## config.mk

```make
export PLATFORM = asap7
export DESIGN_NAME = mips_memory_access
export DESIGN_NICKNAME = d
export VERILOG_FILES = /design/src/rtl/mips_memory_access.sv
export SDC_FILE = /design/constraint.sdc
export NUM_CORES = 1
export LEC_CHECK = 0
export BUFFER_PORTS_ARGS = -buffer_cell BUFx2_ASAP7_75t_R
export CORE_MARGIN = 1
export CORE_UTILIZATION = 48
export CORNER = BC
export CTS_BUF_LIST = BUFx4_ASAP7_75t_R BUFx8_ASAP7_75t_R
export CTS_CLUSTER_SIZE = 8
export DETAILED_ROUTE_END_ITERATION = 16
export PLACE_DENSITY = 0.8
export RECOVER_POWER = 25
export SETUP_SLACK_MARGIN = 2.0
export SYNTH_ARGS = -nofsm -noshare
export SYNTH_HDL_FRONTEND = slang
export SYNTH_SLANG_ARGS = --single-unit
```

## constraint.sdc

```tcl
# times in ps, capacitances in fF
create_clock -name clk -period 180 [get_ports clk]
set_clock_uncertainty 10 [all_clocks]
set_input_delay 36 -clock clk [delete_from_list [all_inputs] [get_ports clk]]
set_output_delay 36 -clock clk [all_outputs]
set_load 2 [all_outputs]
```

## src/rtl/mips_memory_access.sv

```systemverilog
// rtl/mips_memory_access.sv - MIPS memory-access stage: LW/SW bus FSM with timeout, flush and exceptions.
// Optional misaligned-access exception enabled by defining MEM_ALIGN_CHECK_EN.
`ifndef OPCODE_WIDTH
`define OPCODE_WIDTH 6
`endif
`ifndef OPERAND_WIDTH
`define OPERAND_WIDTH 32
`endif
`ifndef OP_LW
`define OP_LW 6'h23
`endif
`ifndef OP_SW
`define OP_SW 6'h2b
`endif

module mips_memory_access #(
   parameter int TIMEOUT_CYCLES = 255
) (
   input  logic                        clk,
   input  logic                        rst_n_i,
   input  logic                        pipeline_flush_i,
   input  logic                        valid_i,
   output logic                        ready_o,
   input  logic [`OPCODE_WIDTH-1:0]    opcode_i,
   input  logic [`OPERAND_WIDTH-1:0]   alu_result_i,
   input  logic [`OPERAND_WIDTH-1:0]   store_data_i,
   input  logic [4:0]                  dest_reg_i,
   output logic [4:0]                  dest_reg_o,
   input  logic                        reg_write_i,
   output logic                        reg_write_o,
   input  logic                        overflow_i,
   output logic                        mem_req_o,
   output logic                        mem_we_o,
   output logic [`OPERAND_WIDTH-1:0]   mem_addr_o,
   output logic [`OPERAND_WIDTH-1:0]   mem_wdata_o,
   input  logic                        mem_ack_i,
   input  logic [`OPERAND_WIDTH-1:0]   mem_rdata_i,
   output logic                        valid_o,
   output logic [`OPERAND_WIDTH-1:0]   result_o,
   output logic                        exception_o
);
   localparam int W = `OPERAND_WIDTH;

   typedef enum logic [1:0] {IDLE, ACCESS, DONE} state_t;

   state_t         state_q, state_d;
   logic [7:0]     cnt_q, cnt_d;
   logic           kill_q, kill_d;
   logic [W-1:2]   addr_q, addr_d;
   logic [W-1:0]   data_q, data_d;
   logic [W-1:0]   result_q, result_d;
   logic [4:0]     dest_q, dest_d;
   logic           lw_q, lw_d;
   logic           rw_q, rw_d;
   logic           valid_q, valid_d;
   logic           exc_q, exc_d;
   logic           req_q, req_d;
   logic           we_q, we_d;

   logic accept, is_lw, is_sw, misaligned, kill_now;

   assign is_lw = (opcode_i == `OP_LW);
   assign is_sw = (opcode_i == `OP_SW);
`ifdef MEM_ALIGN_CHECK_EN
   assign misaligned = (alu_result_i[1:0] != 2'b00);
`else
   assign misaligned = 1'b0;
`endif
   assign accept   = valid_i & ready_o & ~pipeline_flush_i;
   assign kill_now = kill_q | pipeline_flush_i;

   always_comb begin
      state_d  = state_q;
      cnt_d    = cnt_q;
      kill_d   = kill_q;
      addr_d   = addr_q;
      data_d   = data_q;
      result_d = result_q;
      dest_d   = dest_q;
      lw_d     = lw_q;
      rw_d     = rw_q;
      valid_d  = 1'b0;
      exc_d    = 1'b0;
      req_d    = 1'b0;
      we_d     = 1'b0;
      case (state_q)
         IDLE, DONE: begin
            state_d = IDLE;
            if (accept) begin
               dest_d   = dest_reg_i;
               result_d = alu_result_i;
               if (overflow_i || ((is_lw || is_sw) && misaligned)) begin
                  state_d = DONE;
                  valid_d = 1'b1;
                  exc_d   = 1'b1;
                  rw_d    = 1'b0;
               end else if (is_lw || is_sw) begin
                  state_d = ACCESS;
                  addr_d  = alu_result_i[W-1:2];
                  data_d  = store_data_i;
                  lw_d    = is_lw;
                  rw_d    = reg_write_i;
                  cnt_d   = 8'd0;
                  kill_d  = 1'b0;
                  req_d   = 1'b1;
                  we_d    = is_sw;
               end else begin
                  state_d = DONE;
                  valid_d = 1'b1;
                  rw_d    = reg_write_i;
               end
            end
         end
         ACCESS: begin
            kill_d = kill_now;
            req_d  = 1'b1;
            we_d   = we_q;
            // Ack wins over a timeout landing in the same cycle.
            if (mem_ack_i || (cnt_q == 8'(TIMEOUT_CYCLES - 1))) begin
               state_d = kill_now ? IDLE : DONE;
               valid_d = ~kill_now;
               exc_d   = ~kill_now & ~mem_ack_i;
               kill_d  = 1'b0;
               req_d   = 1'b0;
               we_d    = 1'b0;
               if (mem_ack_i && lw_q) result_d = mem_rdata_i;
               else                   rw_d     = 1'b0;
            end else begin
               cnt_d = cnt_q + 8'd1;
            end
         end
         default: state_d = IDLE;
      endcase
   end

   always_ff @(posedge clk or negedge rst_n_i) begin
      if (!rst_n_i) begin
         state_q  <= IDLE;
         cnt_q    <= 8'd0;
         kill_q   <= 1'b0;
         addr_q   <= '0;
         data_q   <= '0;
         result_q <= '0;
         dest_q   <= 5'd0;
         lw_q     <= 1'b0;
         rw_q     <= 1'b0;
         valid_q  <= 1'b0;
         exc_q    <= 1'b0;
         req_q    <= 1'b0;
         we_q     <= 1'b0;
      end else begin
         state_q  <= state_d;
         cnt_q    <= cnt_d;
         kill_q   <= kill_d;
         addr_q   <= addr_d;
         data_q   <= data_d;
         result_q <= result_d;
         dest_q   <= dest_d;
         lw_q     <= lw_d;
         rw_q     <= rw_d;
         valid_q  <= valid_d;
         exc_q    <= exc_d;
         req_q    <= req_d;
         we_q     <= we_d;
      end
   end

   assign ready_o     = (state_q != ACCESS);
   assign mem_req_o   = req_q;
   assign mem_we_o    = we_q;
   assign mem_addr_o  = {addr_q, 2'b00};
   assign mem_wdata_o = data_q;
   assign valid_o     = valid_q;
   assign exception_o = exc_q;
   assign result_o    = result_q;
   assign reg_write_o = rw_q;
   assign dest_reg_o  = dest_q;
endmodule

```

* After elaboration in Yosys (flattened, before gate mapping) *
Index checks and enable logic that the tools add are counted.
W data, S select, Z words.

word-level totals
  register bits = 116
  bits of input ports = 114
  output and inout bits = 107
  word-level logic and storage cells = 91

operators by class
  $add $sub $neg = 1
  eq/ne operators = 13
  mux-type cells = 44
  bitwise gates (word level) = 8
  reduce and logical (&&, ||, !) cells = 12

operators by type and width
  operator               number
  $mux W32               3
  $pmux W32 S2           1
  $mux W8                4
  $mux W1                23
  $pmux W8 S2            1
  $reduce_and A4 Y1      4
  $ne A2 B2 Y1 const B   7
  $eq A6 B6 Y1 const B   2
  $pmux W1 S2            6
  $mux W2                5
  $add A8 B1 Y8 const B  1
  $eq A8 B8 Y1 const B   1
  $reduce_and A5 Y1      1
  $not A1 Y1             4
  $pmux W2 S2            1
  $and A1 B1 Y1          3
  $eq A2 B1 Y1 const B   1
  $eq A2 B2 Y1 const B   1
  $logic_not A2 Y1       1
  $logic_or A1 B1 Y1     2
  $ne A2 B1 Y1 const B   1
  $reduce_and A2 Y1      1
  $reduce_bool A2 Y1     1
  $reduce_or A2 Y1       1
  other kinds (2)        2

* Longest topological paths before layout *
Gate-level depths: netlist of the first run.

  word-level depth = 6
  mapped depth = 7
  depth with buffers taken out = 5

* Least setup slack after synthesis of the first run *
No wires, ideal clock.

  path type = register -> register
  from = register state_q[0]
  to = register rw_q, in the netlist reg_write_o
  setup time = 14.7 ps
  arrival = 169.8 ps
  required time = 155.3 ps
  slack = -14.5 ps
  stages on the path, launching flop included = 7
  path buffers = 2
  cells stage by stage = DFFASRHQNx1 -> INVx1 -> BUFx6f -> AND3x1 -> BUFx6f -> AO221x2 -> OA21x2

between the ends
  cells in the longest elaborated chain, start to end = 5
  elaborated cells on any way between the ends = 13

RTL lines
  item                                line  text
  from (decl)                         46    state_t state_q, state_d;
  from (signal assigned)              152   state_q <= state_d;
  $ne A2 B1 Y1                        168   assign ready_o = (state_q != ACCESS);
  $and A1 B1 Y1 (2 in series)         69    assign accept = valid_i & ready_o & ~pipeline_flush_i;
  $ne A2 B2 Y1 (no source line)       n/a
  $reduce_and A4 Y1 (no source line)  n/a
  to (signal assigned)                160   rw_q <= rw_d;
  to (decl)                           54    logic rw_q, rw_d;

Parallel ways exist; a longest one is shown, timed or not.
A chain may end at the register's enable or synchronous reset.

* Final worst setup path of the first run *
  from = register state_q[1]
  to = output ready_o

between the ends
  cells in the longest elaborated chain, start to end = 1

RTL lines
  item          line  text
  $ne A2 B1 Y1  168
  to (decl)     23    output logic ready_o,

No other way between the ends.

==> run summary, run 1 <==
status -> finished, violations left
failing checks -> setup timing
max layer used -> M5
clock buffer depth -> 2
Antenna diodes -> 0
Post-DP Area -> 109 µm²
RSZ-0062 raised after global routing -> true
IO Count -> 221
Final #Nets -> 1238
share of layout cells above drive strength 1 -> 46.1%
Reg2Reg Depth -> 8
R2R setup slack -> -23 ps
worst path arrival time -> 159 ps
worst slew pin tran -> 231 ps
Fillers -> 777
# DRC -> 0
length of routed wiring on M2 -> 790 µm
Worst Path Max Fanout -> 3
Die H -> 15.2 µm
max_cap viols -> 0
end of the critical path -> ready_o
cells after synthesis -> 611
PwrDens -> 18700 nW/µm²
Setup crit end kind -> output port
Synth Register Bits -> 116
Final min period -> 205 ps
Max Clk Rate -> 4.88 GHz
CP Class -> register to output port
CP Launch Type -> register
Die X -> 15.2 µm
Final Hold Fails -> 0
clock sinks -> 116
dpl hpwl -> 1.58 mm
HP Class -> input pin to register
top cell type's share of synthesized area -> 52.6%
clock root cell -> BUFx4
Pre-antenna DRT Iters -> 4
CTS tree -> built
Final Power -> 2.45 mW
via count -> 8338
Initial Util -> 49.2%
pre-CTS setup slack -> -7.85 ps
fin crit share -> 114%
vias in the first global route -> 7653
Crit Reg-Reg Endpoint -> cnt_q[7]$_DFFE_PN0P_
Min Hold Slack -> 2.48 ps
Critical path origin -> state_q[1]$_DFFE_PN0P_
pin count of the biggest net entering global routing -> 62
final slew viol count -> 0
WL M4 -> 448 µm
Port-buffer cells -> 218
Yosys top cell by area -> DFFASRHQNx1
largest cells by area after synthesis -> DFFASRHQNx1 (53%), AND3x1 (11%), AO21x1 (11%)
Setup Viol. Count Final -> 114
Core Box Area -> 170 µm²
Peak supply drop -> 0.00862 V
Vias/cell -> 6.76
number of distinct library cells after synthesis -> 35
clock slew at reported path FFs -> 12 ps
total track usage -> 13.4%
Final TNS setup -> -1408 ps
Area Growth Syn to Fin -> 56.2%
Syn. warnings -> 1
most frequent cells in the layout -> BUFx2 (315), INVx1 (117), DFFASRHQNx1 (116), TIEHIx1 (116), AO21x1 (102)
commonest non-fill, non-tap cell in the layout -> BUFx2
CTS buffer count -> 17
H-tree levels -> 4
Rows -> 48
leakage power -> 78.4 nW
length of routed M3 wiring -> 1.31 mm
Design Area, Final -> 131 µm²
routed wire length -> 2.68 mm
worst skew pair latency -> 58 ps
GRT Residual Overflow -> 0
initial drt markers -> 185
Slew HR -> 27.9%
total die area -> 231 µm²
Syn Area/Cell -> 0.137 µm²
Post-Syn Area -> 83.6 µm²
first-pass GRT wire length -> 3.88 mm
worst setup margin -> -25.0 ps
critical path required time -> 134 ps
Antenna Nets Post-Route -> 0
sequential share of the synthesized area -> 52.6%
Placer Congestion -> 0.585
WL per Instance -> 2.17 µm
worst reg2reg startpoint -> state_q[0]$_DFFE_PN0P_
[what timing repair did]
item | in CTS | in global routing
resized for setup | 78 | 51
setup buffers | 25 | 10
hold endpoints to repair | 218 | 15
hold buffers | 82 | 15
pin swaps | 41 | 83
gates cloned | 19 | 8
setup endpoints to repair | 97 | 120
[power breakdown]
part / internal (mW) / switching (mW) / total, mW
clock network: 0.551 / 0.397 / 0.948
registers: 0.820 / 0.0326 / 0.853
logic: 0.332 / 0.314 / 0.646
total: 1.70 / 0.743 / 2.45
[registers in the layout, summed over array words and instances (netlist names)]
register	count
reg_write_o	1
exception_o	1
cnt_q	8
state_q	2
mem_wdata_o	32
kill_q	1
mem_req_o	1
addr_q	30
lw_q	1
valid_o	1
mem_we_o	1
dest_reg_o	5
result_o	32
[per-stage QoR]
stage / instances / util [%]
2_1_floorplan: 727 / -
3_3_place_gp: 1047 / 64.3
3_5_place_dp: 1047 / 64.3
4_1_cts: 1205 / 74.6
5_1_grt: 1233 / 76.8
6_report: 1233 / 76.8
[critical path: stages (launching register included)]
cell,delay [ps]
DFFASRHQNx1,48
BUFx3,19
AND2x4,16
INVx4,6
BUFx6f,12
[cell usage after synthesis]
library cell and n:
AND3x1 102, OR4x2 1, AO21x2 2, OA21x2 34, AO221x2 1, TIEHIx1 1
AO211x2 1, OR4x1 2, AND4x1 2, AO21x1 102, OR2x2 3, AOI21x1 2
BUFx2 38, AO22x1 1, BUFx6f 6, OA211x2 1, TIELOx1 1, XOR2x2 1
AO32x1 2, DFFASRHQNx1 116, AO221x1 1, AND5x1 1, NAND2x1 3, AND2x2 7
NAND3x1 1, NOR3x1 1, BUFx3 4, AOI221x1 1, AND5x2 1, OR3x1 35
AO33x2 1, AOI22x1 3, INVx1 122, OR5x1 4, NOR2x1 7
[per-layer routing]
metal | track usage (%) | vias up
M7 | 0 | -
M5 | 4.20 | 0
M4 | 4.88 | 153
M6 | 0 | 0
M3 | 27.2 | 917
M1 | - | 2920
M2 | 29.4 | 4348
[final cells by class]
cell class	count	area, µm²	share of cell area [%]
flip-flops and latches	116	44.0	33.7
clock buffers	23	3.73	2.86
inverters	122	5.47	4.18
well taps	96	2.80	2.14
repair buffers	424	37.6	28.8
clock inverters	9	0.642	0.491
tie cells	118	5.16	3.95
multi-input cells	325	31.3	24.0
[kinds of logic after synthesis]
group | Yosys count | synth area share, %
xor+xnor | 1 | 0.192
simple gates | 170 | 18.5
other cells | 2 | 0.105
flops | 116 | 52.6
buf+inv | 170 | 11.2
compound gates | 152 | 17.5
[worst min path at each step]
stage,start,endpoint,slack [ps],depth (start not counted)
floorplan,rst_n_i,addr_q[10]$_DFFE_PN0P_,9,0
global placement,rst_n_i,mem_wdata_o[28]$_DFFE_PN0P_,24,1
detailed placement,rst_n_i,mem_wdata_o[28]$_DFFE_PN0P_,24,1
CTS,store_data_i[12],mem_wdata_o[12]$_DFFE_PN0P_,0.2,4
global route,store_data_i[24],mem_wdata_o[24]$_DFFE_PN0P_,-0.08,4
finish,store_data_i[26],mem_wdata_o[26]$_DFFE_PN0P_,2,4
(Power assumes the default switching activity.)
==> inputs of run 2 (changes only) <==
--- a/config.mk
+++ b/config.mk
@@ -12,7 +12,7 @@
 export CTS_BUF_LIST = BUFx4_ASAP7_75t_R BUFx8_ASAP7_75t_R
 export CTS_CLUSTER_SIZE = 8
 export DETAILED_ROUTE_END_ITERATION = 16
-export PLACE_DENSITY = 0.8
+export PLACE_DENSITY = 0.85
 export RECOVER_POWER = 25
 export SETUP_SLACK_MARGIN = 2.0
 export SYNTH_ARGS = -nofsm -noshare
==> run summary, run 2 (synthesis gave the netlist of run 1 again) <==
Setup crit end kind -> output port
Vias/cell -> 6.62 (-2.1%)
R2R setup slack -> -24 ps (about the same)
length of routed wiring on M2 -> 770 µm (-2.5%)
Core Box Area -> 170 µm² (unchanged)
length of routed M3 wiring -> 1.33 mm (+1.4%)
dpl hpwl -> 1.61 mm (+1.9%)
WL per Instance -> 2.13 µm (-2.1%)
CTS tree -> built
most frequent cells in the layout -> BUFx2 (337), INVx1 (119), DFFASRHQNx1 (116), TIEHIx1 (116), AO21x1 (102)
first-pass GRT wire length -> 3.68 mm (-5.2%)
worst hold stages -> 4 (unchanged)
via count -> 8205 (-1.6%)
Worst Path Max Fanout -> 2 (-1)
total die area -> 231 µm² (unchanged)
Port-buffer cells -> 218 (unchanged)
IO Count -> 221 (unchanged)
clock buffer depth -> 2 (unchanged)
Area Growth Syn to Fin -> 54.6%
pin count of the biggest net entering global routing -> 44 (-29%)
Reg2Reg Depth -> 8 (unchanged)
# DRC -> 0 (unchanged)
vias in the first global route -> 7587 (-0.86%)
Peak supply drop -> 0.00696 V (-19%)
clock sinks -> 116 (unchanged)
total track usage -> 12.6% (-0.75 points)
Rows -> 48 (unchanged)
Final Hold Fails -> 0 (unchanged)
worst skew pair latency -> 58 ps (about the same)
max_cap viols -> 0 (unchanged)
H-tree levels -> 4 (unchanged)
Die H -> 15.2 µm (unchanged)
clock root cell -> BUFx4
Fillers -> 751 (-3.3%)
CTS buffer count -> 17 (unchanged)
leakage power -> 74.7 nW (-4.7%)
failing checks -> setup timing
critical path required time -> 134 ps (about the same)
WL M4 -> 384 µm (-14%)
Final TNS setup -> -957 ps (+451 ps)
Slew HR -> 79.9% (+52 points)
fin crit share -> 115% (+1.3 points)
Pre-antenna DRT Iters -> 4 (unchanged)
RSZ-0062 raised after global routing -> true
Antenna Nets Post-Route -> 0 (unchanged)
HP Class -> input pin to register
Setup Viol. Count Final -> 89 (-22%)
PwrDens -> 18600 nW/µm² (-0.60%)
Final min period -> 207 ps (+2.29 ps)
commonest non-fill, non-tap cell in the layout -> BUFx2
status -> finished, violations left
Antenna diodes -> 0 (unchanged)
Placer Congestion -> 0.586 (+0.17%)
Initial Util -> 49.2% (unchanged)
initial drt markers -> 249 (+35%)
Max Clk Rate -> 4.82 GHz (-1.1%)
Die X -> 15.2 µm (unchanged)
GRT Residual Overflow -> 0 (unchanged)
routed wire length -> 2.63 mm (-1.6%)
share of layout cells above drive strength 1 -> 45.9% (-0.15 points)
Min Hold Slack -> 2.87 ps (+0.383 ps)
Final #Nets -> 1244 (+0.48%)
worst setup margin -> -27.3 ps (-2.29 ps)
clock slew at reported path FFs -> 13 ps (about the same)
worst slew pin tran -> 64.2 ps (-167 ps)
CP Class -> register to output port
CP Launch Type -> register
worst path arrival time -> 161 ps (+2 ps)
final slew viol count -> 0 (unchanged)
[run 2: cell count changes in the layout (fill, tap and decap cells not counted), moves of 3 or more]
cell,delta
BUFx4f,+4
BUFx4,-6
BUFx3,+3
BUFx2,+22
INVx5,+4
BUFx6f,-20
INVx2,-4
BUFx12f,-4
[run 2: timing repair]
action	in CTS	in global routing
setup buffers	9	16
endpoints found under the setup margin	88	119
hold buffers	100	18
cloned	4	20
pin swaps	3	49
hold endpoints to repair	120	18
gates resized for setup	20	64
[run 2: power by group]
group	internal (mW)	switching (mW)	leakage (nW)
Sequential	0.819	0.0328	12.8
Combinational	0.334	0.312	58.5
Clock	0.465	0.444	3.46
[run 2: path summary, 6_finish.rpt]
kind	start	end
worst min-delay path	alu_result_i[21]	addr_q[21]$_DFFE_PN0P_
min in group asynchronous	rst_n_i	result_o[17]$_DFFE_PN0P_
worst min register to register	lw_q$_DFFE_PN0P_	lw_q$_DFFE_PN0P_
worst max-delay path	state_q[0]$_DFFE_PN0P_	ready_o
worst max register to register	state_q[0]$_DFFE_PN0P_	result_o[4]$_DFFE_PN0P_
max in group asynchronous	rst_n_i	addr_q[20]$_DFFE_PN0P_
[run 2: metal layers]
| metal | GRT usage, % | up-vias | part of all wire (%) |
|---|---|---|---|
| M7 | 0 | - | 0 |
| M3 | 26.8 | 793 | 50 |
| M5 | 5.08 | 0 | 5.7 |
| M4 | 3.81 | 165 | 15 |
| M2 | 26.1 | 4312 | 29 |
| M1 | - | 2935 | - |
| M6 | 0 | 0 | 0 |
[run 2: worst max-delay path: stages, from the launching register on]
cell,delay [ps]
DFFASRHQNx1,46
INVx2,11
AND2x4,17
INVx4,5
BUFx6f,12
BUFx6f,12
[run 2: area by class of cell]
class | instances | area [µm²] | share of cell area, %
clock buffers | 17 | 2.90 | 2.24
clock inverters | 15 | 1.28 | 0.992
inverters | 122 | 5.41 | 4.18
multi-input cells | 326 | 31.2 | 24.1
flip-flops and latches | 116 | 44.0 | 34.0
well taps | 96 | 2.80 | 2.16
tie cells | 118 | 5.16 | 3.99
repair buffers | 429 | 36.6 | 28.3
[run 2: metrics by stage]
step                      instances  setup slack (ps)  total power [mW]  area (µm²)  utilization [%]
after detailed placement       1040             -8.18              1.41         109             64.2
after CTS                      1185             -31.2              2.36         122             72.0
final                          1239             -27.3              2.41         129             76.1
after global routing           1239             -33.6              2.47         129             76.1
after global placement         1040             -6.20              1.40         109             64.2
after floorplan                 727             -2.55              1.18        89.3                -
